This design was run with modified .lib files in place of the original ASAP7 PDK's. Gate delays, capacitances and power were changed (see the excerpt below), so these are not the results of the original ASAP7. The PDK's .lef, .gds and wire RC files are unchanged.

File: config.mk
export PLATFORM = asap7
export DESIGN_NAME = gpu_out_fifo_flat
export DESIGN_NICKNAME = d
export VERILOG_FILES = /design/src/rtl/gpu_out_fifo_if.sv /design/src/rtl/gpu_out_fifo.sv /design/src/flat_wrapper.sv
export SDC_FILE = /design/constraint.sdc
export NUM_CORES = 1
export LEC_CHECK = 0
export BUFFER_PORTS_ARGS = -buffer_cell BUFx4_ASAP7_75t_R
export CAP_MARGIN = 15
export CORE_MARGIN = 2
export CORE_UTILIZATION = 40
export CORNER = TC
export DETAILED_ROUTE_END_ITERATION = 12
export SETUP_SLACK_MARGIN = 5.0
export SYNTH_ARGS = -nofsm -noshare
export SYNTH_HDL_FRONTEND = slang
export SYNTH_SLANG_ARGS = --single-unit
export TC_NLDM_LIB_FILES = /design/modified/asap7sc7p5t_AO_RVT_TT_nldm_211120.lib /design/modified/asap7sc7p5t_INVBUF_RVT_TT_nldm_220122.lib /design/modified/asap7sc7p5t_OA_RVT_TT_nldm_211120.lib /design/modified/asap7sc7p5t_SIMPLE_RVT_TT_nldm_211120.lib /design/modified/asap7sc7p5t_SEQ_RVT_TT_nldm_220123.lib
File: constraint.sdc
# times in ps, capacitances in fF
create_clock -name clk -period 250 [get_ports clk]
set_input_delay 25 -clock clk [delete_from_list [all_inputs] [get_ports clk]]
set_output_delay 25 -clock clk [all_outputs]
set_load 1 [all_outputs]
File: src/rtl/gpu_out_fifo_if.sv
// Host-side drain stream of the GPU output FIFO.
// First-word-fall-through head with valid/ready handshake.
interface gpu_out_fifo_if #(
   parameter int data_width = 32
);
   logic                  out_valid;
   logic                  out_ready;
   logic [data_width-1:0] out_data;
   logic                  out_is_float;

   modport master (
      output out_valid,
      output out_data,
      output out_is_float,
      input  out_ready
   );

   modport slave (
      input  out_valid,
      input  out_data,
      input  out_is_float,
      output out_ready
   );
endinterface

File: src/rtl/gpu_out_fifo.sv
// Buffers the core's print/debug output stream for the host and
// reports a drained halt once every pre-halt word has been popped.
module gpu_out_fifo #(
   parameter int data_width = 32,
   parameter int depth      = 16,
   parameter int drop_width = 16
) (
   input  logic                    clk,
   input  logic                    rst,
   input  logic                    clr,
   input  logic                    in_en,
   input  logic                    in_flen,
   input  logic [data_width-1:0]   in_data,
   input  logic                    core_halt,
   gpu_out_fifo_if.master          out_if,
   output logic [$clog2(depth):0]  count,
   output logic                    overflow,
   output logic [drop_width-1:0]   drop_count,
   output logic                    halt_done
);

   localparam int aw = $clog2(depth);
   localparam int cw = aw + 1;
   localparam logic [cw-1:0] full_cnt = cw'(depth);

   typedef enum logic [1:0] {
      H_IDLE,
      H_PEND,
      H_DONE
   } halt_t;

   logic [data_width:0] mem [depth];
   logic [aw-1:0]       wr_ptr;
   logic [aw-1:0]       rd_ptr;
   logic [cw-1:0]       count_nxt;
   logic                wclr;
   logic                pop;
   logic                push;
   logic                drop;
   halt_t               state;
   halt_t               state_nxt;

   assign wclr = rst | clr;
   assign pop  = out_if.out_valid & out_if.out_ready;
   assign push = in_en & ((count < full_cnt) | pop);
   assign drop = in_en & ~push;

   assign out_if.out_valid = (count != '0);
   assign {out_if.out_is_float, out_if.out_data} = mem[rd_ptr];

   always_comb begin
      count_nxt = count;
      if (push && !pop)
         count_nxt = count + 1'b1;
      else if (pop && !push)
         count_nxt = count - 1'b1;
   end

   // Storage is never cleared; pointers and count define what is live.
   always_ff @(posedge clk) begin
      if (push && !wclr)
         mem[wr_ptr] <= {in_flen, in_data};
   end

   always_ff @(posedge clk) begin
      if (wclr) begin
         wr_ptr     <= '0;
         rd_ptr     <= '0;
         count      <= '0;
         overflow   <= 1'b0;
         drop_count <= '0;
      end else begin
         if (push)
            wr_ptr <= wr_ptr + 1'b1;
         if (pop)
            rd_ptr <= rd_ptr + 1'b1;
         count <= count_nxt;
         if (drop) begin
            overflow <= 1'b1;
            if (drop_count != '1)
               drop_count <= drop_count + 1'b1;
         end
      end
   end

   always_ff @(posedge clk) begin
      if (wclr)
         state <= H_IDLE;
      else
         state <= state_nxt;
   end

   // An already-empty FIFO goes straight to DONE so halt_done
   // follows core_halt by a single cycle.
   always_comb begin
      state_nxt = state;
      unique case (state)
         H_IDLE: begin
            if (core_halt)
               state_nxt = (count_nxt == '0) ? H_DONE : H_PEND;
         end
         H_PEND: begin
            if (!core_halt)
               state_nxt = H_IDLE;
            else if (count_nxt == '0)
               state_nxt = H_DONE;
         end
         H_DONE: begin
            if (!core_halt)
               state_nxt = H_IDLE;
            else if (count_nxt != '0)
               state_nxt = H_PEND;
         end
         default: state_nxt = H_IDLE;
      endcase
   end

   assign halt_done = (state == H_DONE);

endmodule

File: src/flat_wrapper.sv
// flat-port wrapper written by rule: the top's interface ports become plain ports
module gpu_out_fifo_flat 
#(
   parameter int data_width = 32,
   parameter int depth      = 16,
   parameter int drop_width = 16
)
  (clk, rst, clr, in_en, in_flen, in_data, core_halt, count, overflow, drop_count, halt_done, out_if_out_valid, out_if_out_data, out_if_out_is_float, out_if_out_ready);
  gpu_out_fifo_if #(.data_width(data_width)) out_if_i ();
  input  logic clk;
  input  logic rst;
  input  logic clr;
  input  logic in_en;
  input  logic in_flen;
  input  logic [data_width-1:0] in_data;
  input  logic core_halt;
  output logic [$clog2(depth):0] count;
  output logic overflow;
  output logic [drop_width-1:0] drop_count;
  output logic halt_done;
  output wire logic [$bits(out_if_i.out_valid)-1:0] out_if_out_valid;
  output wire logic [$bits(out_if_i.out_data)-1:0] out_if_out_data;
  output wire logic [$bits(out_if_i.out_is_float)-1:0] out_if_out_is_float;
  input wire logic [$bits(out_if_i.out_ready)-1:0] out_if_out_ready;
  assign out_if_out_valid = out_if_i.out_valid;
  assign out_if_out_data = out_if_i.out_data;
  assign out_if_out_is_float = out_if_i.out_is_float;
  assign out_if_i.out_ready = out_if_out_ready;
  gpu_out_fifo #(.data_width(data_width), .depth(depth), .drop_width(drop_width)) u_core (.clk(clk), .rst(rst), .clr(clr), .in_en(in_en), .in_flen(in_flen), .in_data(in_data), .core_halt(core_halt), .out_if(out_if_i), .count(count), .overflow(overflow), .drop_count(drop_count), .halt_done(halt_done));
endmodule
File: asap7_excerpts/config.mk
# Some lines of asap7/config.mk
# The design's config.mk overrides what is set with ?=.
export DONT_USE_CELLS          = *x1p*_ASAP7* *xp*_ASAP7*
export DONT_USE_CELLS          += SDF* ICG*
export IO_PLACER_H             ?= M4
export IO_PLACER_V             ?= M5
export MIN_ROUTING_LAYER       ?= M2
export MIN_CLK_ROUTING_LAYER   ?= M4
export MAX_ROUTING_LAYER       ?= M7
File: asap7_excerpts/tech.lef
# Some lines of asap7/lef/asap7_tech_1x_201209.lef
LAYER M2
  TYPE ROUTING ;
  DIRECTION HORIZONTAL ;
  WIDTH 0.018 ;
  PITCH 0.045 0.036 ;
END M2
LAYER M3
  TYPE ROUTING ;
  DIRECTION VERTICAL ;
  PITCH 0.036 ;
  WIDTH 0.018 ;
END M3
LAYER M4
  TYPE ROUTING ;
  DIRECTION HORIZONTAL ;
  PITCH 0.048 ;
  WIDTH 0.024 ;
END M4
LAYER M5
  TYPE ROUTING ;
  DIRECTION VERTICAL ;
  PITCH 0.048 ;
  WIDTH 0.024 ;
END M5
LAYER M6
  TYPE ROUTING ;
  DIRECTION HORIZONTAL ;
  PITCH 0.064 ;
  WIDTH 0.032 ;
END M6
LAYER M7
  TYPE ROUTING ;
  DIRECTION VERTICAL ;
  PITCH 0.064 ;
  WIDTH 0.032 ;
  TYPE ROUTING ;
  DIRECTION VERTICAL ;
END M7
# Some lines of asap7/lef/asap7sc7p5t_28_R_1x_220121a.lef
SITE asap7sc7p5t
  CLASS CORE ;
  SIZE 0.054 BY 0.270 ;
END asap7sc7p5t
File: asap7_excerpts/setRC.tcl
# Some lines of asap7/setRC.tcl
# Resistance in kohm and capacitance in fF, per um of wire. Final timing uses extracted values instead.
set_layer_rc -layer M2 -resistance 4.62311E-02 -capacitance 1.84542E-01
set_layer_rc -layer M3 -resistance 3.63251E-02 -capacitance 1.53955E-01
set_layer_rc -layer M4 -resistance 2.03083E-02 -capacitance 1.89434E-01
set_layer_rc -layer M5 -resistance 1.93005E-02 -capacitance 1.71593E-01
set_layer_rc -layer M6 -resistance 1.18619E-02 -capacitance 1.76146E-01
set_layer_rc -layer M7 -resistance 1.25311E-02 -capacitance 1.47030E-01
set_wire_rc -signal -resistance 3.23151E-02 -capacitance 1.73323E-01
set_wire_rc -clock -resistance 5.13971E-02 -capacitance 1.44549E-01
File: asap7_excerpts/modified/cells.lib
/* modified .lib (not the original values) */
/* An excerpt, not the whole library; the values are the modified ones that the flow read. Cells:
   for some kinds of gate, the type with the most total area after synthesis of run 1. Some cells of
   the worst setup path after synthesis of run 1 are included. Delay tables are given for some arcs
   of that path, cut to the rows and columns near its slews and loads. The other tables are samples,
   cut to their first index points. All files have the units and conditions of the first. Other
   cells, attributes and tables are omitted. */
/* /design/modified/asap7sc7p5t_AO_RVT_TT_nldm_211120.lib (modified) */
library (asap7sc7p5t_AO_RVT_TT_nldm_211120) {
  delay_model : table_lookup;
  capacitive_load_unit (1,ff);
  leakage_power_unit : "1pW";
  time_unit : "1ps";
  voltage_unit : "1V";
  input_threshold_pct_fall : 50;
  input_threshold_pct_rise : 50;
  nom_voltage : 0.7;
  output_threshold_pct_fall : 50;
  output_threshold_pct_rise : 50;
  slew_lower_threshold_pct_fall : 10;
  slew_lower_threshold_pct_rise : 10;
  slew_upper_threshold_pct_fall : 90;
  slew_upper_threshold_pct_rise : 90;
  lu_table_template (delay_template_7x7_x1) {
    variable_1 : input_net_transition;
    variable_2 : total_output_net_capacitance;
  }
  power_lut_template (power_template_7x7_x1) {
    variable_1 : input_transition_time;
    variable_2 : total_output_net_capacitance;
  }
  cell (AO21x1_ASAP7_75t_R) {
    area : 0.08748;
    leakage_power () {
      value : 209.906;
    }
    pin (Y) {
      direction : output;
      function : "(A1 * A2) + (B)";
      timing () {
        related_pin : "A1";
        timing_sense : positive_unate;
        timing_type : combinational;
        cell_rise (delay_template_7x7_x1) {
          index_1 ("5, 10, 20");
          index_2 ("0.72, 1.44, 2.88");
          values ( \
            "11.9482, 14.2934, 18.5547", \
            "12.7422, 15.0862, 19.3436", \
            "14.2005, 16.547, 20.8131" \
          );
        }
      }
      internal_power () {
        related_pin : "B";
        when : "(!A1 * !A2)";
        rise_power (power_template_7x7_x1) {
          index_1 ("5, 10, 20");
          index_2 ("0.72, 1.44, 2.88");
          values ( \
            "0.0798469, 0.0830495, 0.0856715", \
            "0.0765605, 0.0795822, 0.0823006", \
            "0.0733404, 0.0758872, 0.0793176" \
          );
        }
      }
    }
    pin (A1) {
      direction : input;
      capacitance : 0.556025;
      rise_capacitance : 0.556025;
      fall_capacitance : 0.547479;
    }
    pin (A2) {
      direction : input;
      capacitance : 0.57002;
      rise_capacitance : 0.57002;
      fall_capacitance : 0.56961;
    }
    pin (B) {
      direction : input;
      capacitance : 0.570737;
      rise_capacitance : 0.56451;
      fall_capacitance : 0.570737;
    }
  }
}
/* /design/modified/asap7sc7p5t_INVBUF_RVT_TT_nldm_220122.lib (modified) */
library (asap7sc7p5t_INVBUF_RVT_TT_nldm_211120) {
  lu_table_template (delay_template_7x7_x1) {
    variable_1 : input_net_transition;
    variable_2 : total_output_net_capacitance;
  }
  cell (BUFx2_ASAP7_75t_R) {
    area : 0.0729;
    leakage_power () {
      value : 241.474;
    }
    pin (Y) {
      direction : output;
      function : "A";
      timing () {
        related_pin : "A";
        timing_sense : positive_unate;
        timing_type : combinational;
        cell_rise (delay_template_7x7_x1) {
          index_1 ("5, 10");
          index_2 ("1.44, 2.88");
          values ( \
            "10.2835, 12.2968", \
            "11.3629, 13.334" \
          );
        }
      }
    }
    pin (A) {
      direction : input;
      capacitance : 0.454137;
      rise_capacitance : 0.454137;
      fall_capacitance : 0.454095;
    }
  }
  cell (INVx1_ASAP7_75t_R) {
    area : 0.04374;
    leakage_power () {
      value : 57.2979;
    }
    pin (Y) {
      direction : output;
      function : "!A";
      timing () {
        related_pin : "A";
        timing_sense : negative_unate;
        timing_type : combinational;
        cell_rise (delay_template_7x7_x1) {
          index_1 ("5, 10, 20");
          index_2 ("0.72, 1.44, 2.88");
          values ( \
            "5.59479, 7.97141, 12.6162", \
            "7.04648, 9.40888, 14.0234", \
            "9.39049, 12.3676, 17.1433" \
          );
        }
      }
    }
    pin (A) {
      direction : input;
      capacitance : 0.650924;
      rise_capacitance : 0.650924;
      fall_capacitance : 0.650629;
    }
  }
}
/* /design/modified/asap7sc7p5t_OA_RVT_TT_nldm_211120.lib (modified) */
library (asap7sc7p5t_OA_RVT_TT_nldm_211120) {
  lu_table_template (delay_template_7x7_x1) {
    variable_1 : input_net_transition;
    variable_2 : total_output_net_capacitance;
  }
  cell (OA21x2_ASAP7_75t_R) {
    area : 0.10206;
    leakage_power () {
      value : 174.266;
    }
    pin (Y) {
      direction : output;
      function : "(A1 * B) + (A2 * B)";
    }
    pin (A1) {
      direction : input;
      capacitance : 0.554684;
      rise_capacitance : 0.547145;
      fall_capacitance : 0.554684;
    }
    pin (A2) {
      direction : input;
      capacitance : 0.584891;
      rise_capacitance : 0.583924;
      fall_capacitance : 0.584891;
    }
    pin (B) {
      direction : input;
      capacitance : 0.572654;
      rise_capacitance : 0.572654;
      fall_capacitance : 0.565111;
    }
  }
  cell (OAI21x1_ASAP7_75t_R) {
    area : 0.11664;
    pin (Y) {
      direction : output;
      function : "(!A1 * !A2) + (!B)";
      timing () {
        related_pin : "A2";
        timing_sense : negative_unate;
        timing_type : combinational;
        cell_rise (delay_template_7x7_x1) {
          index_1 ("20, 40");
          index_2 ("0.72, 1.44");
          values ( \
            "9.34448, 11.3577", \
            "11.7288, 14.1319" \
          );
        }
      }
    }
    pin (A1) {
      direction : input;
      capacitance : 1.1124;
      rise_capacitance : 1.1124;
      fall_capacitance : 1.09705;
    }
    pin (A2) {
      direction : input;
      capacitance : 0.952497;
      rise_capacitance : 0.952497;
      fall_capacitance : 0.952422;
    }
    pin (B) {
      direction : input;
      capacitance : 1.25069;
      rise_capacitance : 1.24855;
      fall_capacitance : 1.25069;
    }
  }
}
/* /design/modified/asap7sc7p5t_SIMPLE_RVT_TT_nldm_211120.lib (modified) */
library (asap7sc7p5t_SIMPLE_RVT_TT_nldm_211120) {
  lu_table_template (delay_template_7x7_x1) {
    variable_1 : input_net_transition;
    variable_2 : total_output_net_capacitance;
  }
  power_lut_template (power_template_7x7_x1) {
    variable_1 : input_transition_time;
    variable_2 : total_output_net_capacitance;
  }
  cell (AND3x1_ASAP7_75t_R) {
    area : 0.08748;
    leakage_power () {
      value : 85.646;
    }
    pin (Y) {
      direction : output;
      function : "(A * B * C)";
    }
    pin (A) {
      direction : input;
      capacitance : 0.507189;
      rise_capacitance : 0.506628;
      fall_capacitance : 0.507189;
    }
    pin (B) {
      direction : input;
      capacitance : 0.475593;
      rise_capacitance : 0.475593;
      fall_capacitance : 0.465347;
    }
    pin (C) {
      direction : input;
      capacitance : 0.474969;
      rise_capacitance : 0.474969;
      fall_capacitance : 0.463778;
    }
  }
  cell (AND3x2_ASAP7_75t_R) {
    area : 0.10206;
    pin (Y) {
      direction : output;
      function : "(A * B * C)";
      timing () {
        related_pin : "C";
        timing_sense : positive_unate;
        timing_type : combinational;
        cell_rise (delay_template_7x7_x1) {
          index_1 ("10, 20");
          index_2 ("1.44, 2.88");
          values ( \
            "26.5227, 30.3303", \
            "28.1054, 31.9053" \
          );
        }
      }
    }
    pin (A) {
      direction : input;
      capacitance : 0.507794;
      rise_capacitance : 0.506683;
      fall_capacitance : 0.507794;
    }
    pin (B) {
      direction : input;
      capacitance : 0.473692;
      rise_capacitance : 0.473692;
      fall_capacitance : 0.463857;
    }
    pin (C) {
      direction : input;
      capacitance : 0.502338;
      rise_capacitance : 0.502338;
      fall_capacitance : 0.491805;
    }
  }
  cell (NAND2x1_ASAP7_75t_R) {
    area : 0.08748;
    leakage_power () {
      value : 152.363;
    }
    pin (Y) {
      direction : output;
      function : "(!A) + (!B)";
      timing () {
        related_pin : "A";
        timing_sense : negative_unate;
        timing_type : combinational;
        cell_rise (delay_template_7x7_x1) {
          index_1 ("5, 10");
          index_2 ("0.72, 1.44");
          values ( \
            "6.01872, 7.73795", \
            "7.01365, 8.78932" \
          );
        }
      }
      internal_power () {
        related_pin : "B";
        rise_power (power_template_7x7_x1) {
          index_1 ("5, 10, 20");
          index_2 ("0.72, 1.44, 2.88");
          values ( \
            "0.178383, 0.185479, 0.191227", \
            "0.171366, 0.176925, 0.183356", \
            "0.164423, 0.168653, 0.175061" \
          );
        }
      }
    }
    pin (A) {
      direction : input;
      capacitance : 1.16842;
      rise_capacitance : 1.16842;
      fall_capacitance : 1.12569;
    }
    pin (B) {
      direction : input;
      capacitance : 1.16859;
      rise_capacitance : 1.16683;
      fall_capacitance : 1.16859;
    }
  }
  cell (NOR2x1_ASAP7_75t_R) {
    area : 0.08748;
    leakage_power () {
      value : 77.9597;
    }
    pin (Y) {
      direction : output;
      function : "(!A * !B)";
      timing () {
        related_pin : "A";
        timing_sense : negative_unate;
        timing_type : combinational;
        cell_rise (delay_template_7x7_x1) {
          index_1 ("5, 10");
          index_2 ("0.72, 1.44, 2.88");
          values ( \
            "6.55228, 8.53302, 12.4351", \
            "7.6138, 9.61018, 13.5326" \
          );
        }
      }
    }
    pin (A) {
      direction : input;
      capacitance : 1.01137;
      rise_capacitance : 0.97338;
      fall_capacitance : 1.01137;
    }
    pin (B) {
      direction : input;
      capacitance : 1.02735;
      rise_capacitance : 1.02735;
      fall_capacitance : 1.02486;
    }
  }
  cell (OR2x2_ASAP7_75t_R) {
    area : 0.08748;
    pin (Y) {
      direction : output;
      function : "(A) + (B)";
      timing () {
        related_pin : "B";
        timing_sense : positive_unate;
        timing_type : combinational;
        cell_fall (delay_template_7x7_x1) {
          index_1 ("10, 20, 40");
          index_2 ("1.44, 2.88");
          values ( \
            "20.7249, 23.6694", \
            "23.4967, 26.4416", \
            "28.6088, 31.598" \
          );
        }
      }
    }
    pin (A) {
      direction : input;
      capacitance : 0.456045;
      rise_capacitance : 0.445912;
      fall_capacitance : 0.456045;
    }
    pin (B) {
      direction : input;
      capacitance : 0.468688;
      rise_capacitance : 0.468688;
      fall_capacitance : 0.467603;
    }
  }
  cell (OR3x1_ASAP7_75t_R) {
    area : 0.08748;
    leakage_power () {
      value : 97.7986;
    }
    pin (Y) {
      direction : output;
      function : "(A) + (B) + (C)";
    }
    pin (A) {
      direction : input;
      capacitance : 0.532358;
      rise_capacitance : 0.532358;
      fall_capacitance : 0.530471;
    }
    pin (B) {
      direction : input;
      capacitance : 0.497756;
      rise_capacitance : 0.487569;
      fall_capacitance : 0.497756;
    }
    pin (C) {
      direction : input;
      capacitance : 0.498013;
      rise_capacitance : 0.486876;
      fall_capacitance : 0.498013;
    }
  }
  cell (OR4x1_ASAP7_75t_R) {
    area : 0.10206;
    pin (Y) {
      direction : output;
      function : "(A) + (B) + (C) + (D)";
      timing () {
        related_pin : "A";
        timing_sense : positive_unate;
        timing_type : combinational;
        cell_fall (delay_template_7x7_x1) {
          index_1 ("20, 40");
          index_2 ("0.72, 1.44, 2.88");
          values ( \
            "29.9922, 33.4998, 39.1624", \
            "34.9222, 38.405, 44.0233" \
          );
        }
      }
    }
    pin (A) {
      direction : input;
      capacitance : 0.536558;
      rise_capacitance : 0.536558;
      fall_capacitance : 0.533248;
    }
    pin (B) {
      direction : input;
      capacitance : 0.496669;
      rise_capacitance : 0.486967;
      fall_capacitance : 0.496669;
    }
    pin (C) {
      direction : input;
      capacitance : 0.492999;
      rise_capacitance : 0.483326;
      fall_capacitance : 0.492999;
    }
    pin (D) {
      direction : input;
      capacitance : 0.510509;
      rise_capacitance : 0.499313;
      fall_capacitance : 0.510509;
    }
  }
  cell (OR5x1_ASAP7_75t_R) {
    area : 0.11664;
    pin (Y) {
      direction : output;
      function : "(A) + (B) + (C) + (D) + (E)";
      timing () {
        related_pin : "E";
        timing_sense : positive_unate;
        timing_type : combinational;
        cell_fall (delay_template_7x7_x1) {
          index_1 ("5, 10");
          index_2 ("1.44, 2.88, 5.76");
          values ( \
            "42.9878, 49.2176, 59.4219", \
            "43.9039, 50.1697, 60.3704" \
          );
        }
      }
    }
    pin (A) {
      direction : input;
      capacitance : 0.464995;
      rise_capacitance : 0.464995;
      fall_capacitance : 0.463767;
    }
    pin (B) {
      direction : input;
      capacitance : 0.4227;
      rise_capacitance : 0.41234;
      fall_capacitance : 0.4227;
    }
    pin (C) {
      direction : input;
      capacitance : 0.421205;
      rise_capacitance : 0.410548;
      fall_capacitance : 0.421205;
    }
    pin (D) {
      direction : input;
      capacitance : 0.421772;
      rise_capacitance : 0.411337;
      fall_capacitance : 0.421772;
    }
    pin (E) {
      direction : input;
      capacitance : 0.45535;
      rise_capacitance : 0.444158;
      fall_capacitance : 0.45535;
    }
  }
  cell (XNOR2x2_ASAP7_75t_R) {
    area : 0.16038;
    leakage_power () {
      value : 248.364;
    }
    pin (Y) {
      direction : output;
      function : "(A * B) + (!A * !B)";
      timing () {
        related_pin : "A";
        timing_sense : positive_unate;
        timing_type : combinational;
        when : "B";
        cell_rise (delay_template_7x7_x1) {
          index_1 ("5, 10, 20");
          index_2 ("1.44, 2.88");
          values ( \
            "15.8643, 18.5416", \
            "16.7008, 19.3777", \
            "18.3294, 20.9975" \
          );
        }
      }
    }
    pin (A) {
      direction : input;
      capacitance : 1.14773;
      rise_capacitance : 1.1427;
      fall_capacitance : 1.14773;
    }
    pin (B) {
      direction : input;
      capacitance : 1.10961;
      rise_capacitance : 1.10961;
      fall_capacitance : 0.986209;
    }
  }
}
/* /design/modified/asap7sc7p5t_SEQ_RVT_TT_nldm_220123.lib (modified) */
library (asap7sc7p5t_SEQ_RVT_TT_nldm_220123) {
  lu_table_template (delay_template_7x7) {
    variable_1 : input_net_transition;
    variable_2 : total_output_net_capacitance;
  }
  power_lut_template (passive_power_template_7x1) {
    variable_1 : input_transition_time;
  }
  cell (DFFHQNx1_ASAP7_75t_R) {
    area : 0.2916;
    leakage_power () {
      value : 303.253;
    }
    pin (QN) {
      direction : output;
      function : "IQN";
      timing () {
        related_pin : "CLK";
        timing_sense : non_unate;
        timing_type : rising_edge;
        cell_fall (delay_template_7x7) {
          index_1 ("5, 10");
          index_2 ("2.88, 5.76, 11.52");
          values ( \
            "38.9036, 47.105, 60.7218", \
            "40.0508, 48.2525, 61.866" \
          );
        }
      }
    }
    pin (CLK) {
      direction : input;
      capacitance : 0.607662;
      rise_capacitance : 0.607318;
      fall_capacitance : 0.607662;
      internal_power () {
        when : "(!D * !QN)";
        fall_power (passive_power_template_7x1) {
          index_1 ("5, 10, 20");
          values ( \
            "0.516453, 0.513365, 0.508055" \
          );
        }
      }
    }
    pin (D) {
      direction : input;
      capacitance : 0.715292;
      rise_capacitance : 0.715292;
      fall_capacitance : 0.711304;
    }
    ff (IQN,IQNN) {
      clocked_on : "CLK";
      next_state : "!D";
    }
  }
}
Results with the modified .lib:
Use of the excerpt's cells after synthesis of run 1
Cells by type: DFFHQNx1 (number 564, area 164.462 µm²); NAND2x1 (number 476, area 41.640 µm²); AO21x1 (number 402, area 35.167 µm²); OA21x2 (number 271, area 27.658 µm²); NOR2x1 (number 303, area 26.506 µm²); BUFx2 (number 198, area 14.434 µm²); INVx1 (number 266, area 11.635 µm²); OR3x1 (number 86, area 7.523 µm²); AND3x1 (number 55, area 4.811 µm²); OAI21x1 (number 39, area 4.549 µm²); OR2x2 (number 44, area 3.849 µm²); XNOR2x2 (number 9, area 1.443 µm²); OR4x1 (number 12, area 1.225 µm²); OR5x1 (number 4, area 0.467 µm²); AND3x2 (number 1, area 0.102 µm²); types not in the excerpt (17) (number 348, area 40.270 µm²); total (number 3078, area 385.743 µm²).

Cell delays on the worst setup path before layout of run 1
OpenSTA, ideal clock, no wires.

Kind: register -> register. Launch clock arrival: 0.0 ps.

Arc by arc: DFFHQNx1 (timing arc CLK -> QN, edges rise -> fall, slew at the input 0.0 ps, fanout 6, load capacitance 3.84 fF, cell delay 40.5 ps); OR4x1 (timing arc A -> Y, edges fall -> fall, slew at the input 27.1 ps, fanout 3, load capacitance 1.99 fF, cell delay 37.4 ps); OR2x2 (timing arc B -> Y, edges fall -> fall, slew at the input 19.7 ps, fanout 3, load capacitance 1.41 fF, cell delay 23.4 ps); OR5x1 (timing arc E -> Y, edges fall -> fall, slew at the input 9.6 ps, fanout 3, load capacitance 3.21 fF, cell delay 51.2 ps); OAI21x1 (timing arc A2 -> Y, edges fall -> rise, slew at the input 28.9 ps, fanout 1, load capacitance 0.50 fF, cell delay 9.7 ps); AND3x2 (timing arc C -> Y, edges rise -> rise, slew at the input 10.5 ps, fanout 1, load capacitance 0.72 fF, cell delay 24.7 ps).

Arrival: 186.9 ps. Data required time: 236.8 ps. Path slack: 49.9 ps.

Results with the modified .lib:
==> impl_results.md, run 1 <==
- Status: finished with violations
- Violations in the final reports: negative setup slack
- Die area: 1229 um^2
- Cell Pwr Density: 12730 nW/um^2
- Number of detailed-routing iterations run before antenna repair: 4
- Fin crit share: 1.093
- CTS tree: done
- Power Internal: 3.909 mW
- Cell depth of the worst min-delay path: 3
- Detailed placer's ending HPWL: 6.050 mm
- CP Data Required Time: 225 ps
- Worst setup margin: -23.26 ps
- Detailed Route Iter0 Violations: 712
- Post-synthesis cell count: 3078
- Sum of internal, switching and leakage power: 5.499 mW
- Global-route total usage across every layer: 0.08778
- Routed length per placed instance: 2.742 um
- Reg power frac: 0.493
- Switching Fraction: 0.2891
- Area of the placeable core: 954.1 um^2
- Largest cells by area after synthesis: DFFHQNx1_ASAP7_75t_R 43%, NAND2x1_ASAP7_75t_R 11%, AO21x1_ASAP7_75t_R 9.1%
- DRC violations left: 0
- Most frequently used cell type in the post-synthesis netlist: DFFHQNx1_ASAP7_75t_R
- Synthesized cell area: 385.7 um^2
- Number of nets in the layout: 3238
- Layout Utilization: 0.4529
- Number of distinct standard cells referenced by the synthesized netlist: 32
- Share of the synthesized area in the top cell type: 0.4264
- Worst voltage drop across the vdd grid: 5.578 mV
- Wire length of the first global-routing pass: 13.71 mm
- Type of the tightest min-delay check: in2reg
- Critical Path Most Common Cell: BUFx12f_ASAP7_75t_R
- Clock period minus worst slack: 273.3 ps
- Total Wirelength: 9.641 mm
- Startpoint Class: flip-flop
- Ordered cell list for the critical path: BUFx6f > BUFx6f > BUFx12f > BUFx12f > BUFx12f > OA211x2 > OA21x2 > AO21x1 > AO21x1 > BUFx4f
- Proportion of synthesized flip-flops having asynchronous set or reset: 0
- Grt total ovfl: 0
- Max-cap violations: 0
- Leakage power total: 671.1 nW
- Final weighted congestion in routability-driven placement: 0.5538
- DP Area: 397.4 um^2
- Fill cell instance count of the final layout: 4575
- Clock sink count: 564
- Gate power share: 0.113
- Cell family with the largest share of critical-path delay: compound AO/OA/AOI/OAI gates
- Setup repair after global routing missed its margin: true
- Largest net degree at the start of global routing: 53
- CP max-delay cell: DFFHQNx3_ASAP7_75t_R
- Vias per cell: 7.737
- Setup TNS: -618.6 ps
- Cts bufs inserted: 41
- Post-synthesis cell type with the largest combined area: DFFHQNx1_ASAP7_75t_R
- Via count of the first global-routing pass: 23710
- Layout area overhead: 12.02%
- I/O pin count: 96
- Critical Path Stages: 10
- Cell Rows: 114
- Top post-synthesis cells by count: 564 x DFFHQNx1_ASAP7_75t_R, 476 x NAND2x1_ASAP7_75t_R, 402 x AO21x1_ASAP7_75t_R
- Width of the die: 35.05 um
- Count of endpoints failing setup in the final report: 33
- Number of hold violations in the final report: 0
- Crit Path Max Fanout: 6
- Count of input and output buffers: 95
- Net switching power figure: 1.590 mW
- Final count of pins violating max slew: 0
- YS warnings: 1
- Final Instance Area: 432.1 um^2
- Peak Freq: 3659 MHz
- Count of cells along the worst register-to-register path: 7
- Die extent in y: 35.05 um
- Starting density of the core: 0.4043
- Headroom to the max-slew limit: 0.6568
- Mean Syn Cell Area: 0.1253 um^2
- Maximum single-stage delay on the critical path: 46 ps
- Transition at the pin with the smallest max-transition slack: 109.8 ps
- Synthesized net count: 3117
- CP Buf/Inv Count: 6
- Post-route clock skew: 4.570 ps
- Clock Root Buffer: BUFx8_ASAP7_75t_R
- Capturing element type of the critical path: output port
- Number of H-tree branching levels: 2
- Number of antenna cells inserted: 0
- Dominant synthesized flop cell: DFFHQNx1_ASAP7_75t_R
- Total of flip-flops plus latches after synthesis: 564
- Startpoint-to-endpoint class of the critical path: reg2out
- Fraction of final layout cells sized beyond drive strength 1: 0.3158
- Hold Slack: 4.799 ps
- Clock Latency Late Sink: 54 ps
- Register area share after synthesis: 0.4264
- Arrival time of data at the critical path endpoint: 248 ps
- Clock slew at the register clock pins of the worst setup and hold paths: 17 ps
- Max clock buf depth: 3
- Share of total power in the clock network: 0.394
- Post-DRT Antenna Nets: 0
- Via count: 27200
## routing by layer
layer / GRT usage / vias up / wire [um] / share of wire
M5: 0.01653 / 0 / 242 / 0.025
M1: - / 10350 / - / -
M7: 0 / - / 0 / 0
M3: 0.1857 / 1382 / 4805 / 0.50
M2: 0.2052 / 15310 / 3832 / 0.40
M6: 0 / 0 / 0 / 0
M4: 0.01614 / 164 / 761 / 0.079
## metrics by stage
| step | setup WS [ps] | cells |
|---|---|---|
| after floorplan | 49.86 | 3078 |
| after global placement | 23.12 | 3334 |
| after detailed placement | 24.69 | 3334 |
| after CTS | -22.99 | 3460 |
| after global routing | -31.67 | 3516 |
| final | -23.26 | 3516 |
## cells in the final DEF, fill, tap and decap left out, types with 12 or more instances in the layout
master	n
AND3x1_ASAP7_75t_R	55
AO21x1_ASAP7_75t_R	393
NAND2x1_ASAP7_75t_R	471
OR4x1_ASAP7_75t_R	12
DFFHQNx1_ASAP7_75t_R	562
OA21x2_ASAP7_75t_R	271
OR3x1_ASAP7_75t_R	86
INVx1_ASAP7_75t_R	268
OR2x2_ASAP7_75t_R	44
BUFx6f_ASAP7_75t_R	69
NOR2x1_ASAP7_75t_R	303
BUFx4_ASAP7_75t_R	74
BUFx4f_ASAP7_75t_R	36
OAI21x1_ASAP7_75t_R	39
BUFx16f_ASAP7_75t_R	39
BUFx3_ASAP7_75t_R	97
BUFx2_ASAP7_75t_R	33
BUFx12f_ASAP7_75t_R	44
OA211x2_ASAP7_75t_R	234
AND2x2_ASAP7_75t_R	13
## flip-flops by register name (all words and copies together), names as in the netlist, named ones only
name               count
u_core.count           5
u_core.rd_ptr          4
u_core.mem           528
u_core.wr_ptr          4
u_core.overflow        1
u_core.drop_count     16
u_core.state           2
## worst paths after layout
kind                   startpoint             endpoint  slack, ps
hold / removal        in_data[28]   u_core.mem[15][28]          5
setup reg to reg  u_core.count[4]    u_core.mem[0][15]         25
hold reg to reg   u_core.overflow      u_core.overflow         35
setup / recovery        flip-flop  out_if_out_data[20]        -23
## power groups by stage
| stage | Clock [mW] | Sequential, mW | Combinational [mW] |
|---|---|---|---|
| CTS | 2.18 | 2.72 | 0.607 |
| detailed placement | 0 | 2.77 | 0.577 |
| global placement | 0 | 2.77 | 0.573 |
| finish | 2.16 | 2.71 | 0.621 |
| global route | 2.26 | 2.72 | 0.657 |
| floorplan | 0 | 2.76 | 0.435 |
## cells by family after synthesis
family,Yosys count,share of synthesized area
xor+xnor,12,0.005065
buf+inv,543,0.09102
flops,564,0.4264
compound gates,955,0.2484
simple gates,1004,0.2292
## what timing repair did
| action | 4_1_cts | 5_1_grt |
|---|---|---|
| resized for setup | 92 | 109 |
| cloned | 7 | 24 |
| setup buffers | 12 | 34 |
| hold endpoints to repair | 525 | 0 |
| pin swaps | 8 | 65 |
| endpoints found under the setup margin | 33 | 33 |
| hold buffers | 33 | 0 |
## area by class of cell
| class | count | area [um^2] | area share |
|---|---|---|---|
| Clock buffer | 43 | 13.06 | 0.03023 |
| Clock inverter | 31 | 3.047 | 0.007052 |
| Inverter | 266 | 11.75 | 0.02720 |
| Multi-Input combinational cell | 1971 | 186.6 | 0.4318 |
| Sequential cell | 564 | 164.5 | 0.3808 |
| Tap cell | 286 | 8.340 | 0.01930 |
| Timing Repair Buffer | 355 | 44.78 | 0.1036 |
## tightest hold or removal path, stage by stage
cell and delay, ps:
BUFx2_ASAP7_75t_R 9, BUFx4_ASAP7_75t_R 20, OA21x2_ASAP7_75t_R 17
Note: power is estimated with default switching activity, not from simulation.
==> run 2, diff against run 1 <==
Settings changed: CTS_CLUSTER_SIZE set to 30, PLACE_DENSITY set to 0.55.
Results with the modified .lib:
==> run 2 against run 1 <==
The run still ends with negative setup slack unresolved; hold slack improved by 0.60 ps; design area barely moved; routed wire length rose by 2.4%; global-route usage rose by 0.33 points; sequential cell count did not move; non-clock buffer count rose by 8; largest power group unchanged; critical path type unchanged; worst setup slack got worse by 7.1 ps; sequential power barely moved.
==> impl_results.md, run 2 (synthesized netlist as in run 1, its figures left out) <==
- Status: finished with violations
- Violations in the final reports: negative setup slack
- Via count: 27220
- Final count of pins violating max slew: 0
- Setup TNS: -835.1 ps
- Vias per cell: 7.722
- Die extent in y: 35.05 um
- Worst setup margin: -30.40 ps
- Largest net degree at the start of global routing: 49
- Cell depth of the worst min-delay path: 3
- Clock Latency Late Sink: 55 ps
- Startpoint Class: flip-flop
- CP Buf/Inv Count: 5
- Type of the tightest min-delay check: in2reg
- I/O pin count: 96
- Worst voltage drop across the vdd grid: 6.693 mV
- CTS tree: done
- Area of the multi-input gates: 186.6 um^2
- Commonest non-fill, non-tap cells in the layout: 562 x DFFHQNx1_ASAP7_75t_R, 471 x NAND2x1_ASAP7_75t_R, 395 x AO21x1_ASAP7_75t_R, 303 x NOR2x1_ASAP7_75t_R, 271 x OA21x2_ASAP7_75t_R
- Register area: 164.5 um^2
- Count of endpoints failing setup in the final report: 33
- Crit Path Max Fanout: 8
- DRC violations left: 0
- Routed length per placed instance: 2.800 um
- Most common cell after layout, fill and taps aside: DFFHQNx1_ASAP7_75t_R
- Hold Slack: 5.402 ps
- Capturing element type of the critical path: output port
- Startpoint-to-endpoint class of the critical path: reg2out
- Count of input and output buffers: 95
- Post-route clock skew: 5.012 ps
- Grt total ovfl: 0
- Count of cells along the worst register-to-register path: 6
- Peak Freq: 3566 MHz
- Total Wirelength: 9.870 mm
- Wire length of the first global-routing pass: 14.06 mm
- Clock sink count: 564
- Ordered cell list for the critical path: BUFx6f > BUFx12f > BUFx12f > BUFx12f > NAND2x1 > OA211x2 > OR3x1 > AND3x1 > AO21x1 > BUFx4
- Critical R2R Launch: u_core.count[4]
- Area of the placeable core: 954.1 um^2
- Setup slack after placement: 25.42 ps
- Cell Pwr Density: 12730 nW/um^2
- Headroom to the max-slew limit: 0.6113
- Post-DRT Antenna Nets: 0
- Number of detailed-routing iterations run before antenna repair: 4
- Fraction of final layout cells sized beyond drive strength 1: 0.3168
- Via count of the first global-routing pass: 23530
- Hold Crit Start: in_data[21]
- Cell Count Post-Placement: 3317
- Max-cap violations: 0
- Die area: 1229 um^2
- Detailed Route Iter0 Violations: 608
- Clock slew at the register clock pins of the worst setup and hold paths: 11 ps
- Max clock buf depth: 3
- Number of H-tree branching levels: 2
- Detailed placer's ending HPWL: 5.849 mm
- Clock Root Buffer: BUFx8_ASAP7_75t_R
- Final non-filler cell total: 3525
- Layout area overhead: 12.01%
- Global-route total usage across every layer: 0.09111
- Transition at the pin with the smallest max-transition slack: 124.4 ps
- Number of nets in the layout: 3247
- Cts bufs inserted: 41
- Endpoint of the worst register-to-register path: u_core.mem[9][8]
- Clock period minus worst slack: 280.4 ps
- Critical Path Most Common Cell: BUFx12f_ASAP7_75t_R
- CP Data Required Time: 225 ps
- Biggest register: u_core.mem
- Maximum single-stage delay on the critical path: 47 ps
- Leakage power total: 670.8 nW
- Number of hold violations in the final report: 0
- Fill cell instance count of the final layout: 4712
- Arrival time of data at the critical path endpoint: 255 ps
- Largest register FFs: 528
- Setup repair after global routing missed its margin: true
- Cell Rows: 114
- Starting density of the core: 0.4043
- Width of the die: 35.05 um
- Cell family with the largest share of critical-path delay: buffers and inverters
- Number of antenna cells inserted: 0
- Fin crit share: 1.122
- Worst-case register-to-register setup slack: 30 ps
- Final weighted congestion in routability-driven placement: 0.5754
- Largest registers: u_core.mem x528, u_core.drop_count x16, u_core.count x5
- End of the worst hold path: u_core.mem[2][21]
- CP max-delay cell: DFFHQNx3_ASAP7_75t_R
-- run 2: cell types whose count changed in the layout (fill, tap and decap cells not counted), sizes merged --
cell     before  now
BUF         398  406
INV         294  296
CKINVDC       3    2
-- run 2: area by class of cell --
| class | instances | area share |
|---|---|---|
| inverter | 266 | 0.02723 |
| timing repair inverter | 1 | 0.0002025 |
| timing repair buffer | 363 | 0.1040 |
| multi-input combinational | 1971 | 0.4318 |
| clock inverter | 31 | 0.006412 |
| clock buffer | 43 | 0.03024 |
| tap | 286 | 0.01930 |
| sequential | 564 | 0.3808 |
-- run 2: worst register-to-register path, stage delays in order (launching register included) --
cell and delay (ps):
DFFHQNx1_ASAP7_75t_R 43, OAI21x1_ASAP7_75t_R 13, OR3x1_ASAP7_75t_R 39, OR4x1_ASAP7_75t_R 49, BUFx6f_ASAP7_75t_R 22, NAND2x1_ASAP7_75t_R 29, OA21x2_ASAP7_75t_R 15
-- run 2: worst max-delay path by stage --
| stage | slack (ps) | to | cells past startpoint | start |
|---|---|---|---|---|
| 2_1_floorplan | 50 | u_core.drop_count[10] | 5 | u_core.drop_count[3] |
| 3_3_place_gp | 26 | out_if_out_data[6] | 8 | flip-flop |
| 3_5_place_dp | 25 | out_if_out_data[6] | 8 | flip-flop |
| 4_1_cts | -29 | out_if_out_data[17] | 8 | flip-flop |
| 5_1_grt | -38 | out_if_out_data[9] | 9 | flip-flop |
| 6_report | -30 | out_if_out_data[2] | 10 | flip-flop |
-- run 2: layer usage --
| layer | vias to the layer above | routed length (um) | GRT usage |
|---|---|---|---|
| M1 | 10370 | - | - |
| M2 | 15370 | 4042 | 0.2152 |
| M3 | 1322 | 4889 | 0.1917 |
| M4 | 160 | 673 | 0.01481 |
| M5 | 0 | 265 | 0.01813 |
| M6 | 0 | 0 | 0 |
| M7 | - | 0 | 0 |
-- run 2: metrics by stage --
step | area [um^2] | power, mW | util
4_1_cts | 423.1 | 5.507 | 0.4435
6_report | 432.1 | 5.500 | 0.4529
2_1_floorplan | 385.7 | 3.191 | -
5_1_grt | 432.1 | 5.641 | 0.4529
3_5_place_dp | 395.1 | 3.338 | 0.4141
3_3_place_gp | 395.1 | 3.336 | 0.4141
-- run 2: report_power, final --
group          total, mW  switching, mW  internal [mW]
sequential          2.71          0.105           2.61
clock               2.17           1.20          0.973
combinational      0.619          0.289          0.330
total               5.50           1.59           3.91
-- run 2: timing repair --
| action | CTS | global route |
|---|---|---|
| hold buffers | 35 | 0 |
| setup buffers | 27 | 41 |
| setup endpoints to repair | 33 | 33 |
| gates resized for setup | 111 | 82 |
| pin swaps | 22 | 41 |
| gates cloned | 16 | 17 |
| hold endpoints to repair | 520 | 0 |
==> run 3, diff against run 2 <==
Settings changed: CELL_PAD_IN_SITES_DETAIL_PLACEMENT set to 0, CELL_PAD_IN_SITES_GLOBAL_PLACEMENT set to 2, PLACE_DENSITY 0.55 to 0.76.
Results with the modified .lib:
==> run 3 against run 2 <==
The flow still finishes with violations (negative setup slack); sequential cell count unchanged; clock skew grew 0.79 ps; core utilization decreased by 0.081 points; hold slack improved by 0.97 ps; global-route usage up 0.073 points; largest power group unchanged; highest routed layer unchanged.
==> impl_results.md, run 3 (synthesized netlist as in run 1, its figures left out) <==
- Type of the tightest min-delay check: in2reg
- End of the worst hold path: u_core.state[0]
- Arrival time of data at the critical path endpoint: 249 ps
- Final count of pins violating max slew: 0
- Largest net degree at the start of global routing: 66
- Layout area overhead: 11.81%
- Switching Fraction: 0.2855
- Biggest register: u_core.mem
- Maximum single-stage delay on the critical path: 42 ps
- Crit Path Max Fanout: 28
- Headroom to the max-slew limit: 0.6464
- Share of total power in the clock network: 0.388
- Area of the placeable core: 954.1 um^2
- Critical R2R Launch: u_core.count[4]
- Clock Root Buffer: BUFx8_ASAP7_75t_R
- Ordered cell list for the critical path: BUFx12f > INVx8 > BUFx10 > OA211x2 > OR3x1 > AND3x1 > AO21x1 > BUFx4f
- Endpoint of the worst register-to-register path: u_core.mem[9][9]
- Number of nets in the layout: 3232
- Largest registers: u_core.mem x528, u_core.drop_count x16, u_core.count x5
- Net switching power figure: 1.558 mW
- CP Buf/Inv Count: 4
- CTS tree: done
- Leakage power total: 670.4 nW
- Count of cells along the worst register-to-register path: 6
- Sum of internal, switching and leakage power: 5.459 mW
- CP Data Required Time: 225 ps
- Worst-case register-to-register setup slack: 21 ps
- Setup repair after global routing missed its margin: true
- Clock Latency Late Sink: 55 ps
- Cell family with the largest share of critical-path delay: compound AO/OA/AOI/OAI gates
- Number of antenna cells inserted: 0
- Critical Path Stages: 8
- Routed length per placed instance: 2.841 um
- DRC violations left: 0
- Clock slew at the register clock pins of the worst setup and hold paths: 10 ps
- Post-DRT Antenna Nets: 0
- Transition at the pin with the smallest max-transition slack: 113.1 ps
- Commonest non-fill, non-tap cells in the layout: 562 x DFFHQNx1_ASAP7_75t_R, 471 x NAND2x1_ASAP7_75t_R, 393 x AO21x1_ASAP7_75t_R, 303 x NOR2x1_ASAP7_75t_R, 274 x INVx1_ASAP7_75t_R
- Total Wirelength: 9.962 mm
- I/O pin count: 96
- Clock sink count: 564
- Max clock buf depth: 3
- Layout Utilization: 0.4521
- Violations in the final reports: negative setup slack
- Via count: 26920
- Die area: 1229 um^2
- Worst setup margin: -24.29 ps
- Largest register FFs: 528
- Detailed Route Iter0 Violations: 717
- Detailed placer's ending HPWL: 6.021 mm
- Cts bufs inserted: 42
- Worst voltage drop across the vdd grid: 5.699 mV
- Post-route clock skew: 5.804 ps
- Cell depth of the worst min-delay path: 4
- Power Internal: 3.900 mW
- Hold Crit Start: out_if_out_ready
- Number of hold violations in the final report: 0
- Cell Rows: 114
- CP max-delay cell: DFFHQNx3_ASAP7_75t_R
- Most common cell after layout, fill and taps aside: DFFHQNx1_ASAP7_75t_R
- Peak Freq: 3646 MHz
- Vias per cell: 7.677
- Capturing element type of the critical path: output port
- Max-cap violations: 0
- Cell Pwr Density: 12660 nW/um^2
- Count of endpoints failing setup in the final report: 33
- Width of the die: 35.05 um
- Startpoint Class: flip-flop
- Die extent in y: 35.05 um
- Count of input and output buffers: 95
- Startpoint-to-endpoint class of the critical path: reg2out
- Fin crit share: 1.097
- Number of H-tree branching levels: 2
- Final weighted congestion in routability-driven placement: 0.5623
- Starting density of the core: 0.4043
- Reg power frac: 0.497
- Gate power share: 0.115
- Fraction of final layout cells sized beyond drive strength 1: 0.3120
- Setup slack after placement: 26.59 ps
- Status: finished with violations
- Via count of the first global-routing pass: 23950
- Wire length of the first global-routing pass: 14.18 mm
- Number of detailed-routing iterations run before antenna repair: 4
- Grt total ovfl: 0
- Global-route total usage across every layer: 0.09184
- Clock period minus worst slack: 274.3 ps
## run 3: changes by cell type in the layout (fill, tap and decap cells not counted), sizes merged
cell,change
INV,-3
BUF,-15
## run 3: power groups by stage
stage | logic [mW] | clock network, mW | registers, mW
after floorplan | 0.435 | 0 | 2.76
after global placement | 0.579 | 0 | 2.76
after detailed placement | 0.582 | 0 | 2.76
after CTS | 0.621 | 2.13 | 2.72
after global routing | 0.666 | 2.22 | 2.72
final | 0.628 | 2.12 | 2.71
## run 3: worst max-delay path by stage
stage                     slack, ps               endpoint
after global routing            -34    out_if_out_data[13]
after detailed placement         27    out_if_out_data[25]
after floorplan                  50  u_core.drop_count[10]
final                           -24    out_if_out_data[12]
after global placement           25    out_if_out_data[25]
after CTS                       -24    out_if_out_data[15]
## run 3: final cells by class
class / instances / area [um^2]
Inverter: 266 / 11.81
Sequential cell: 564 / 164.5
Fill cell: 4744 / 522.8
Tap cell: 286 / 8.340
Timing Repair Buffer: 348 / 44.72
Clock buffer: 43 / 13.06
Clock inverter: 29 / 2.245
Multi-Input combinational cell: 1971 / 186.6
## run 3: repair_timing
action | CTS | global route
resized for setup | 153 | 67
cloned | 16 | 19
pin swaps | 31 | 38
hold buffers | 33 | 0
setup buffers | 22 | 18
hold endpoints to repair | 478 | 0
endpoints found under the setup margin | 33 | 33
## run 3: per-stage QoR
step	std cells	hold WS [ps]	setup TNS [ps]	area, um^2
detailed placement	3327	36.34	0	396.1
CTS	3470	0.4555	-649.4	424.9
finish	3507	6.376	-608.3	431.3
global placement	3327	35.81	0	396.1
global route	3507	2.577	-919.6	431.3
floorplan	3078	31.47	0	385.7
## run 3: worst reg2reg max path: stages, from the launching register on
cell                  delay [ps]
DFFHQNx1_ASAP7_75t_R          51
OAI21x1_ASAP7_75t_R           15
OR3x1_ASAP7_75t_R             38
OR4x1_ASAP7_75t_R             59
BUFx6f_ASAP7_75t_R            22
NAND2x1_ASAP7_75t_R           20
OA21x2_ASAP7_75t_R            14
## run 3: routing by layer
metal | share of wire | vias up | wire, um | global-route usage
M1 | - | 10330 | - | -
M2 | 0.41 | 15270 | 4092 | 0.2162
M3 | 0.50 | 1183 | 4953 | 0.1934
M4 | 0.068 | 144 | 678 | 0.01720
M5 | 0.024 | 0 | 237 | 0.01678
M6 | 0 | 0 | 0 | 0
M7 | 0 | - | 0 | 0
